## src/rtl/load_store_unit.sv

```systemverilog
// load_store_unit
//   Multi-cycle load/store unit placed after the ALU. It takes the ALU result as
//   an effective address and performs byte, halfword or word accesses over a
//   request/acknowledge bus. Load data is returned sign- or zero-extended.
//   `busy` stalls the datapath while an access is in flight.
//
// Ports
//   clk, reset        : clock and asynchronous active-high reset
//   start             : request an access (sampled only when idle)
//   mem_write         : 1 = store, 0 = load
//   size              : 00 byte, 01 half, 10 word, 11 reserved
//   load_unsigned     : 1 = zero-extend, 0 = sign-extend (ignored for words)
//   addr, wdata       : effective address and store data
//   busy, done        : in-flight indicator and one-cycle completion pulse
//   rdata             : extended load result, held until the next load completes
//   fault_align       : misaligned address or reserved size (valid with done)
//   fault_timeout     : no bus_ack within TIMEOUT_CYCLES (valid with done)
//   bus_*             : memory bus request side and read data return
module load_store_unit #(
  parameter int unsigned TIMEOUT_CYCLES = 255
) (
  input  logic        clk,
  input  logic        reset,
  input  logic        start,
  input  logic        mem_write,
  input  logic [1:0]  size,
  input  logic        load_unsigned,
  input  logic [31:0] addr,
  input  logic [31:0] wdata,
  output logic        busy,
  output logic        done,
  output logic [31:0] rdata,
  output logic        fault_align,
  output logic        fault_timeout,
  output logic        bus_req,
  output logic        bus_we,
  output logic [31:0] bus_addr,
  output logic [3:0]  bus_be,
  output logic [31:0] bus_wdata,
  input  logic        bus_ack,
  input  logic [31:0] bus_rdata
);

  localparam logic [1:0] S_IDLE  = 2'd0;
  localparam logic [1:0] S_REQ   = 2'd1;
  localparam logic [1:0] S_DONE  = 2'd2;
  localparam logic [1:0] S_FAULT = 2'd3;

  localparam int unsigned CW = $clog2(TIMEOUT_CYCLES + 1);
  // Counter value seen in the final allowed REQ cycle (counter starts at 0).
  localparam logic [CW-1:0] CNT_LAST = CW'(TIMEOUT_CYCLES - 1);

  logic [1:0]    state_q, state_d;
  logic          we_q, we_d;
  logic [1:0]    size_q, size_d;
  logic          uns_q, uns_d;
  logic [31:0]   addr_q, addr_d;
  logic [31:0]   wdata_q, wdata_d;
  logic [CW-1:0] cnt_q, cnt_d;
  logic [31:0]   rdata_q, rdata_d;
  logic          fa_q, fa_d;
  logic          ft_q, ft_d;

  logic          misaligned;
  logic [15:0]   lane;
  logic [31:0]   load_ext;
  logic          in_req;

  always_comb begin
    unique case (size)
      2'b00:   misaligned = 1'b0;
      2'b01:   misaligned = addr[0];
      2'b10:   misaligned = |addr[1:0];
      default: misaligned = 1'b1;
    endcase
  end

  // Shift the addressed lane down to bit 0; only the low half is ever needed.
  always_comb begin
    lane = 16'(bus_rdata >> {addr_q[1:0], 3'b000});
    unique case (size_q)
      2'b00:   load_ext = uns_q ? {24'h0, lane[7:0]}  : {{24{lane[7]}}, lane[7:0]};
      2'b01:   load_ext = uns_q ? {16'h0, lane[15:0]} : {{16{lane[15]}}, lane[15:0]};
      default: load_ext = bus_rdata;
    endcase
  end

  always_comb begin
    state_d = state_q;
    we_d    = we_q;
    size_d  = size_q;
    uns_d   = uns_q;
    addr_d  = addr_q;
    wdata_d = wdata_q;
    cnt_d   = cnt_q;
    rdata_d = rdata_q;
    fa_d    = fa_q;
    ft_d    = ft_q;
    unique case (state_q)
      S_IDLE: begin
        if (start) begin
          we_d    = mem_write;
          size_d  = size;
          uns_d   = load_unsigned;
          addr_d  = addr;
          wdata_d = wdata;
          cnt_d   = '0;
          fa_d    = misaligned;
          ft_d    = 1'b0;
          state_d = misaligned ? S_FAULT : S_REQ;
        end
      end
      S_REQ: begin
        cnt_d = cnt_q + 1'b1;
        // Ack takes priority over the timeout in the final allowed cycle.
        if (bus_ack) begin
          if (!we_q) rdata_d = load_ext;
          state_d = S_DONE;
        end else if (cnt_q == CNT_LAST) begin
          ft_d    = 1'b1;
          state_d = S_DONE;
        end
      end
      default: state_d = S_IDLE;
    endcase
  end

  always_ff @(posedge clk or posedge reset) begin
    if (reset) begin
      state_q <= S_IDLE;
      we_q    <= 1'b0;
      size_q  <= '0;
      uns_q   <= 1'b0;
      addr_q  <= '0;
      wdata_q <= '0;
      cnt_q   <= '0;
      rdata_q <= '0;
      fa_q    <= 1'b0;
      ft_q    <= 1'b0;
    end else begin
      state_q <= state_d;
      we_q    <= we_d;
      size_q  <= size_d;
      uns_q   <= uns_d;
      addr_q  <= addr_d;
      wdata_q <= wdata_d;
      cnt_q   <= cnt_d;
      rdata_q <= rdata_d;
      fa_q    <= fa_d;
      ft_q    <= ft_d;
    end
  end

  assign in_req        = (state_q == S_REQ);
  assign busy          = (state_q != S_IDLE);
  assign done          = (state_q == S_DONE) || (state_q == S_FAULT);
  assign rdata         = rdata_q;
  assign fault_align   = fa_q;
  assign fault_timeout = ft_q;
  assign bus_req       = in_req;
  assign bus_we        = in_req & we_q;
  assign bus_addr      = in_req ? {addr_q[31:2], 2'b00} : '0;

  // Bus drive is gated to REQ so every bus output is 0 outside a transaction.
  always_comb begin
    bus_be    = '0;
    bus_wdata = '0;
    if (in_req) begin
      unique case (size_q)
        2'b00: begin
          bus_be    = 4'b0001 << addr_q[1:0];
          bus_wdata = {4{wdata_q[7:0]}};
        end
        2'b01: begin
          bus_be    = addr_q[1] ? 4'b1100 : 4'b0011;
          bus_wdata = {2{wdata_q[15:0]}};
        end
        default: begin
          bus_be    = 4'b1111;
          bus_wdata = wdata_q;
        end
      endcase
    end
  end

endmodule

```

## config.mk

```make
export PLATFORM = ihp-sg13g2
export DESIGN_NAME = load_store_unit
export DESIGN_NICKNAME = d
export VERILOG_FILES = /design/src/rtl/load_store_unit.sv
export SDC_FILE = /design/constraint.sdc
export NUM_CORES = 1
export LEC_CHECK = 0
export BUFFER_PORTS_ARGS = -buffer_cell sg13g2_buf_2
export CELL_PAD_IN_SITES_DETAIL_PLACEMENT = 1
export CELL_PAD_IN_SITES_GLOBAL_PLACEMENT = 1
export CORE_UTILIZATION = 40
export CTS_BUF_LIST = sg13g2_buf_8
export DETAILED_ROUTE_END_ITERATION = 16
export HOLD_SLACK_MARGIN = 0.12
export PLACE_DENSITY = 0.92
export SYNTH_ARGS = -nofsm -noshare
export SYNTH_HDL_FRONTEND = slang
export SYNTH_SLANG_ARGS = --single-unit
```

## constraint.sdc

```tcl
create_clock -name clk -period 3.74 [get_ports clk]
set_clock_uncertainty 0.05 [all_clocks]
set_input_delay 0.748 -clock clk [delete_from_list [all_inputs] [get_ports clk]]
set_output_delay 0.748 -clock clk [all_outputs]
set_load 0.02 [all_outputs]
```

## ihp-sg13g2_excerpts/config.mk

```make
# Excerpt of ihp-sg13g2/config.mk
# A value set with ?= is a default, which the design's own settings replace.
export DONT_USE_CELLS += \
sg13g2_lgcp_1 \
sg13g2_sighold \
sg13g2_slgcp_1 \
sg13g2_dfrbp_2
export MIN_ROUTING_LAYER    ?= Metal2
export MAX_ROUTING_LAYER    ?= Metal5
```

## ihp-sg13g2_excerpts/tech.lef

```lef
# Excerpt of ihp-sg13g2/lef/sg13g2_tech.lef
LAYER Metal2
  TYPE ROUTING ;
  DIRECTION VERTICAL ;
  PITCH 0.48 ;
  WIDTH 0.20 ;
END Metal2
LAYER Metal3
  TYPE ROUTING ;
  DIRECTION HORIZONTAL ;
  PITCH 0.42 ;
  WIDTH 0.20 ;
END Metal3
LAYER Metal4
  TYPE ROUTING ;
  DIRECTION VERTICAL ;
  PITCH 0.48 ;
  WIDTH 0.20 ;
END Metal4
LAYER Metal5
  TYPE ROUTING ;
  DIRECTION HORIZONTAL ;
  PITCH 0.42 ;
  WIDTH 0.20 ;
END Metal5
# Excerpt of ihp-sg13g2/lef/sg13g2_stdcell.lef
SITE CoreSite
  CLASS CORE ;
  SIZE 0.48 BY 3.78 ;
END CoreSite
```

## ihp-sg13g2_excerpts/setRC.tcl

```tcl
# Excerpt of ihp-sg13g2/setRC.tcl
# kohm/um and pF/um, for estimates until the routed wires are extracted.
set_layer_rc -layer Metal2 -resistance 2.53519E-03 -capacitance 1.69121E-04
set_layer_rc -layer Metal3 -resistance 1.54329E-03 -capacitance 1.82832E-04
set_layer_rc -layer Metal4 -resistance 6.31424E-04 -capacitance 1.66454E-04
set_layer_rc -layer Metal5 -resistance 6.84051E-04 -capacitance 8.57431E-05
set_wire_rc -signal -resistance 2.07259E-03 -capacitance 1.73072E-04
set_wire_rc -clock -resistance 2.48603E-03 -capacitance 1.44812E-04
```

## ihp-sg13g2_excerpts/cells.lib

```liberty
/* Parts of the Liberty data used for synthesis and timing (excerpt, values as in the source).
   Cells: for some kinds of gate, the type with the most total area after synthesis. Some cells of
   the worst setup path after synthesis are included. Some of that path's arcs have their delay
   table, with only the index points near the path's slews and loads. Of an arc's conditions, only
   those that set its delay on the path are kept. Other cells, attributes and tables are omitted. */
/* ihp-sg13g2/lib/sg13g2_stdcell_typ_1p20V_25C.lib */
library (sg13g2_stdcell_typ_1p20V_25C) {
  delay_model : table_lookup;
  capacitive_load_unit (1,pf);
  leakage_power_unit : "1pW";
  time_unit : "1ns";
  voltage_unit : "1V";
  nom_temperature : 25;
  nom_voltage : 1.2;
  operating_conditions (sg13g2_stdcell_typ_1p20V_25C) {
    process : 1;
    temperature : 25;
    voltage : 1.2;
  }
  lu_table_template (TIMING_DELAY_7x7ds1) {
    variable_1 : input_net_transition;
    variable_2 : total_output_net_capacitance;
  }
  cell (sg13g2_a21oi_1) {
    area : 9.072;
    pin (Y) {
      direction : "output";
      function : "!((A1*A2)+B1)";
      timing () {
        related_pin : "B1";
        timing_sense : negative_unate;
        timing_type : combinational;
        when : "(A1 * !A2)";
        cell_fall (TIMING_DELAY_7x7ds1) {
          index_1 ("0.0966, 0.174, 0.3294");
          index_2 ("0.001, 0.0234, 0.039");
          values ( \
            "0.0440485, 0.120523, 0.158282", \
            "0.0556424, 0.155019, 0.199287", \
            "0.0705636, 0.206756, 0.263456" \
          );
        }
      }
    }
    pin (A1) {
      direction : "input";
      capacitance : 0.00301392;
    }
    pin (A2) {
      direction : "input";
      capacitance : 0.00304949;
    }
    pin (B1) {
      direction : "input";
      capacitance : 0.00287829;
    }
  }
  cell (sg13g2_and2_1) {
    area : 9.072;
    cell_leakage_power : 137.61;
    pin (X) {
      direction : "output";
      function : "(A*B)";
    }
    pin (A) {
      direction : "input";
      capacitance : 0.00254256;
    }
    pin (B) {
      direction : "input";
      capacitance : 0.00253612;
    }
  }
  cell (sg13g2_buf_1) {
    area : 7.2576;
    pin (X) {
      direction : "output";
      function : "A";
      timing () {
        related_pin : "A";
        timing_sense : positive_unate;
        timing_type : combinational;
        cell_rise (TIMING_DELAY_7x7ds1) {
          index_1 ("0.0186, 0.0966, 0.174");
          index_2 ("0.0234, 0.039");
          values ( \
            "0.115315, 0.158891", \
            "0.149228, 0.192875", \
            "0.170779, 0.214343" \
          );
        }
      }
    }
    pin (A) {
      direction : "input";
      capacitance : 0.00226339;
    }
  }
  cell (sg13g2_buf_4) {
    area : 14.5152;
    pin (X) {
      direction : "output";
      function : "A";
      timing () {
        related_pin : "A";
        timing_sense : positive_unate;
        timing_type : combinational;
        cell_rise (TIMING_DELAY_7x7ds1) {
          index_1 ("0.0186, 0.0966, 0.174, 0.3294");
          index_2 ("0.001, 0.0936, 0.156");
          values ( \
            "0.0708627, 0.146472, 0.190494", \
            "0.112562, 0.189354, 0.233147", \
            "0.142069, 0.221334, 0.264958", \
            "0.186016, 0.270647, 0.313167" \
          );
        }
      }
    }
    pin (A) {
      direction : "input";
      capacitance : 0.00370215;
    }
  }
  cell (sg13g2_dfrbpq_1) {
    area : 48.9888;
    cell_leakage_power : 510.516;
    pin (Q) {
      direction : "output";
      function : "IQ";
      timing () {
        related_pin : "CLK";
        timing_sense : non_unate;
        timing_type : rising_edge;
        cell_rise (TIMING_DELAY_7x7ds1) {
          index_1 ("0.0186, 0.0966");
          index_2 ("0.0234, 0.039");
          values ( \
            "0.221556, 0.264872", \
            "0.259702, 0.303134" \
          );
        }
      }
    }
    pin (CLK) {
      direction : "input";
      capacitance : 0.00276968;
    }
    pin (D) {
      direction : "input";
      capacitance : 0.00141962;
    }
    pin (RESET_B) {
      direction : "input";
      capacitance : 0.00508666;
    }
    ff (IQ,IQN) {
      clear : "RESET_B'";
      clocked_on : "CLK";
      next_state : "D";
    }
  }
  cell (sg13g2_mux2_1) {
    area : 18.144;
    cell_leakage_power : 246.339;
    pin (X) {
      direction : "output";
      function : "(!S*A0)+(S*A1)";
    }
    pin (A0) {
      direction : "input";
      capacitance : 0.00278055;
    }
    pin (A1) {
      direction : "input";
      capacitance : 0.00288461;
    }
    pin (S) {
      direction : "input";
      capacitance : 0.00505031;
    }
  }
  cell (sg13g2_nand2_1) {
    area : 7.2576;
    cell_leakage_power : 81.2456;
    pin (Y) {
      direction : "output";
      function : "!(A*B)";
    }
    pin (A) {
      direction : "input";
      capacitance : 0.00288593;
    }
    pin (B) {
      direction : "input";
      capacitance : 0.00297812;
    }
  }
  cell (sg13g2_nand2b_1) {
    area : 9.072;
    pin (Y) {
      direction : "output";
      function : "!(!A_N*B)";
      timing () {
        related_pin : "A_N";
        timing_sense : positive_unate;
        timing_type : combinational;
        cell_rise (TIMING_DELAY_7x7ds1) {
          index_1 ("0.0186, 0.0966");
          index_2 ("0.001, 0.0234");
          values ( \
            "0.0520899, 0.117563", \
            "0.0854411, 0.151485" \
          );
        }
      }
    }
    pin (A_N) {
      direction : "input";
      capacitance : 0.00224218;
    }
    pin (B) {
      direction : "input";
      capacitance : 0.00302537;
    }
  }
  cell (sg13g2_o21ai_1) {
    area : 9.072;
    cell_leakage_power : 126.64;
    pin (Y) {
      direction : "output";
      function : "!((A1+A2)*B1)";
    }
    pin (A1) {
      direction : "input";
      capacitance : 0.00337155;
    }
    pin (A2) {
      direction : "input";
      capacitance : 0.0033406;
    }
    pin (B1) {
      direction : "input";
      capacitance : 0.00320963;
    }
  }
}
```

======== After elaboration in Yosys (flattened, before gate mapping) ========
Cells that the tools add are included.
storage, ports and cells
  register bits ........................... 112
  latch bits .............................. 0
  bits in writable memories ............... 0
  ROM bits ................................ 0
  input port bits ......................... 104
  output and inout port bits .............. 106
  logic and storage cells ................. 59
  memories kept ........................... 0
operators by class
  $add $sub $neg .......................... 1
  multipliers ............................. 0
  divide/modulo/power cells ............... 0
  $lt $le $gt $ge ......................... 0
  eq/ne operators ......................... 11
  shift-type cells ........................ 2
  multiplexer cells ....................... 21
  bitwise operators ....................... 2
  reduce and logical (&&, ||, !) cells .... 12
operators with widths
  kind                                                 count
  2-to-1 mux 32 bit                                    4
  case mux 32 bit (2 select lines)                     2
  right shift 32 x 5 -> 16 bit                         1
  case mux 8 bit (2 select lines)                      1
  adder 8 x 1 -> 8 bit, second input constant          1
  equality test 8 bit, second input constant           1
  2-to-1 mux 2 bit                                     4
  2-to-1 mux 4 bit                                     2
  2-to-1 mux 8 bit                                     1
  case mux 4 bit (2 select lines)                      1
  equality test 2 x 1 -> 1 bit, second input constant  3
  equality test 2 bit, second input constant           3
  zero test 2 bit                                      3
  AND reduction 2 bit                                  3
  != test 2 bit, second input constant                 2
  case mux 2 bit (2 select lines)                      1
  AND reduction 4 bit                                  1
  nonzero test 2 bit                                   2
  << shifter 1 x 2 -> 4 bit, first input constant      1
  2-to-1 mux 1 bit                                     3
  != test 3 x 2 -> 1 bit, second input constant        1
  case mux 1 bit (3 select lines)                      1
  AND reduction 3 bit                                  1
  != test 2 x 1 -> 1 bit, second input constant        1
  5 further kinds                                      5

======== Logic depth before layout (Yosys ltp) ========
  depth after elaboration ................. 5
  mapped depth ............................ 9
  depth with buffers taken out ............ 5

======== Least setup slack after synthesis ========
No wires, ideal clock.
  path type ............................... reg-to-output
  start point ............................. register state_q[1]
  end point ............................... output port bus_wdata[13]
  data arrival time ....................... 959 ps
  required time ........................... 2942 ps
  setup slack ............................. 1983 ps
  cell stages (with the launch flop) ...... 7
  path through ............................ dfrbpq_1 buf_4 nand2b_1 buf_4 buf_1 buf_1 a21oi_1
on the way
  longest elaborated chain between the ends .. 2
ends and longest elaborated chain
  element                       RTL line  source
  from (decl)                   53        logic [1:0] state_q, state_d;
  from (signal assigned)        141       state_q <= state_d;
  equality test 2 x 1 -> 1 bit  154       assign in_req = (state_q == S_REQ);
  2-to-1 mux 32 bit             168       if (in_req) begin
  to (decl)                     39        output logic [31:0] bus_wdata,
Every way passes these cells.

======== Worst setup path in the final report ========
  start point ............................. register state_q[0]
  end point ............................... output port bus_addr[29]
on the way
  longest elaborated chain between the ends .. 2
ends and longest elaborated chain
  element                       RTL line  source
  equality test 2 x 1 -> 1 bit  154
  2-to-1 mux 32 bit             162       assign bus_addr = in_req ? {addr_q[31:2], 2'b00} : '0;
  to (decl)                     37        output logic [31:0] bus_addr,
Every way passes these cells.

======== Cells and area after synthesis, for the excerpt's cell types ========
instances and area
  library cell                   count  area of all instances (µm²)
  dfrbpq_1                       112    5486.7
  mux2_1                         93     1687.4
  nand2_1                        70     508.0
  and2_1                         40     362.9
  o21ai_1                        33     299.4
  a21oi_1                        30     272.2
  buf_1                          21     152.4
  buf_4                          5      72.6
  nand2b_1                       7      63.5
  types not in the excerpt (21)  160    1575.8
  all cells                      571    10480.8

======== Slew, load and delay along the worst setup path after synthesis ========
No wires, ideal clock.
launch
  path type ............................... reg-to-output
  clock arrival at the launching flip-flop .. 0.0000 ns
arc by arc
  library cell  arc       edges         input slew (ns)  fanout  load (pF)  cell delay (ns)
  dfrbpq_1      CLK to Q  rise to rise  0.0000           2       0.0239     0.2137
  buf_4         A to X    rise to rise  0.1050           10      0.0287     0.1388
  nand2b_1      A_N to Y  rise to rise  0.0484           1       0.0039     0.0732
  buf_4         A to X    rise to rise  0.0328           6       0.0221     0.0958
  buf_1         A to X    rise to rise  0.0397           10      0.0292     0.1406
  buf_1         A to X    rise to rise  0.1270           10      0.0295     0.1747
  a21oi_1       B1 to Y   rise to fall  0.1287           1       0.0200     0.1218
end of the path
  data arrival time ....................... 0.9586 ns
  required time ........................... 2.9420 ns
  setup slack ............................. 1.9834 ns

==> impl_metrics.ini <==
[run_status]
outcome = complete, but fails checks
failed_checks = max-fanout violations

[clock_network]
clock_path_buffers = 2
cts_setup_buffers = 0
root_buffer = buf_8
postCtsResizedCells = 0
htreeDepth = 4
clock_sinks = 112
cts.clk_slew.worst_paths_ps = 30
numCtsBuffers = 17
holdBufCountCts = 0
tritoncts = built
insertion_delay_ps = 230

[sta]
timing.final.crit_period_ps = 2493
fmax_mhz = 401.2
rsz0062_at_grt = no
drv_fanout = 1
tightestPinTransition_ps = 623.3
hold_violations = 0
slew_headroom_pct = 75.14
worst_slack_ps = 1247
tns_ps = 0
setup_viol = 0
finalCritPeriodShare_pct = 66.65
slew_viol_final = 0

[yosys]
synthCells = 571
netlist_top_cells_count = 112 x dfrbpq_1, 93 x mux2_1, 70 x nand2_1
yosysWarningCount = 1
yosysTopAreaCell = dfrbpq_1
ys.flop_type = dfrbpq_1
synth_area_leaders = dfrbpq_1 52%, mux2_1 16%, nand2_1 4.8%
synthesis.area_sq_mm = 0.01048
synth_area_per_cell_sq_um = 18.36
synth_cell_types = 30
synth_top_area_share_pct = 52.35
synth_most_common_cell = dfrbpq_1
yosys_register_bits = 112
seq_area_frac_synth_pct = 52.35

[floorplanning]
io_pins = 210
rows = 42
die_area_sq_mm = 0.03876
start_util_pct = 40.94
die_w_um = 196.9
core-area_sq_mm = 0.02560
taps = 0
die_h_um = 196.9

[routing]
via_per_inst = 6.063
routed_wl_um = 26950
first_pass_iters = 4
post_drt_wl_per_cell_um = 33.07
first_iter_violations = 275
drc = 0
vias = 4941
ant_nets = 0

[finish]
seqCellArea_sq_mm = 0.005487
post-route-util_pct = 50.05
drive_gt1_share_pct = 27.98
antennaDiodeCount = 0
final_area_sq_mm = 0.01282
syn_to_final_growth_pct = 22.26
multi_input_comb_area_sq_mm = 0.004394
nets = 921
nFillCells = 1737

[critical_path]
cp_common_cell = buf_1
path_cells = nand2b_1 -> inv_2 -> buf_1 -> buf_1 -> buf_1 -> buf_1 -> and2_1 -> buf_2
cpPeakStageDelay_ps = 250
worst_ep_arrival_time_ps = 1690
required_ps = 2940
cp_slowest_cell = dfrbpq_1
critPathLaunchType = flop
crit_path_end_kind = primary output
crit_path_max_fanout = 8
path_class = reg2out

[placed_design]
place_area_sq_mm = 0.01241
portBuffers = 207
gp_congestion = 0.6177
dp_slack_ps = 1504
hpwl_um = 22010

[global_route]
grt_overflow = 0
grt_pass1_wl_um = 40460
grt_pass1_vias = 5446
grt_use_total_pct = 9.241
antenna_found_initial = 0
grt_max_degree = 17

[run]
cap_violations = 0

[power]
p_total_mw = 5.293
p_per_area_mw_per_mm2 = 413.0
ir_drop_uv = 5714
p_leak_nw = 799.0

[hold_path]
hold_path_class = reg2reg
-- routing by layer --
layer | vias up | track usage [%] | wire, um
Metal5 | - | 0 | 0
Metal4 | 0 | 0.09167 | 618
Metal3 | 75 | 15.62 | 12900
Metal2 | 2326 | 21.89 | 13430
Metal1 | 2540 | - | -
-- cell usage in the layout (no fill, tap or decap) --
cell / Yosys / final
nor2b_1: 3 / 3
buf_8: 1 / 17
nand3_1: 17 / 17
nor2_2: 2 / 2
nand4_1: 2 / 2
buf_1: 21 / 67
nor3_1: 8 / 8
and3_1: 1 / 1
inv_1: 27 / 27
nor4_1: 5 / 5
tielo: 1 / 2
and2_1: 40 / 40
buf_2: 21 / 207
nand3b_1: 24 / 24
o21ai_1: 33 / 33
a21oi_1: 30 / 30
dfrbpq_1: 112 / 112
nand2_1: 70 / 70
nand2b_1: 7 / 7
a221oi_1: 2 / 2
a22oi_1: 25 / 25
a21o_1: 3 / 3
xnor2_1: 3 / 3
or2_1: 4 / 4
nor3_2: 1 / 1
inv_2: 1 / 1
mux4_1: 1 / 1
nor2_1: 8 / 8
mux2_1: 93 / 93
-- critical path: cells and delay by family, from the launching register on --
kind / cells / cell delay [ps]
buffers and inverters: 6 / 840
DFF: 1 / 250
and+or+nand+nor: 2 / 370
-- final cells by class --
type | instances | share of cell area, %
sequential | 112 | 42.81
multi-input combinational | 382 | 34.29
timing repair buffer | 274 | 18.45
clock buffer | 17 | 3.129
inverter | 28 | 1.203
tie | 2 | 0.1133
-- worst paths after layout --
kind,from,endpoint,slack (ps),cells after the start
max,state_q[0]$_DFFE_PP0P_,bus_addr[29],1250,8
min,fault_align$_DFFE_PP0P_,fault_align$_DFFE_PP0P_,250,2
min in group asynchronous,reset,cnt_q[7]$_DFFE_PP0P_,820,2
min reg2reg,fault_align$_DFFE_PP0P_,fault_align$_DFFE_PP0P_,250,2
max in group asynchronous,reset,rdata[6]$_DFFE_PP0P_,2030,5
max reg2reg,state_q[0]$_DFFE_PP0P_,rdata[11]$_DFFE_PP0P_,1950,5
-- registers in the layout (all words and copies together), names as in the netlist --
name	count
addr_q	32
rdata	32
wdata_q	32
cnt_q	8
size_q	2
state_q	2
fault_align	1
fault_timeout	1
uns_q	1
we_q	1
-- stage by stage --
stage	std cells	hold slack, ps
after floorplan	572	220.3
after global placement	798	237.7
after detailed placement	798	246.2
after CTS	815	252.7
after global routing	815	276.1
final	815	249.0
-- logic make-up (layout without fill, tap and decap cells) --
| logic type | Yosys count | count (layout) | synth area share, % |
|---|---|---|---|
| AND/OR/NAND/NOR | 192 | 192 | 16.36 |
| other | 1 | 2 | 0.06925 |
| multiplexers | 94 | 94 | 16.46 |
| buffers and inverters | 76 | 319 | 5.661 |
| flip-flops | 112 | 112 | 52.35 |
| XOR/XNOR | 3 | 3 | 0.4155 |
| AO/OA/AOI/OAI | 93 | 93 | 8.681 |
-- power by group --
part           internal, mW  switching [mW]
Sequential             2.39           0.259
Combinational         0.925            1.11
Clock                 0.332           0.279
No activity file was read; power rests on OpenSTA's default activity.
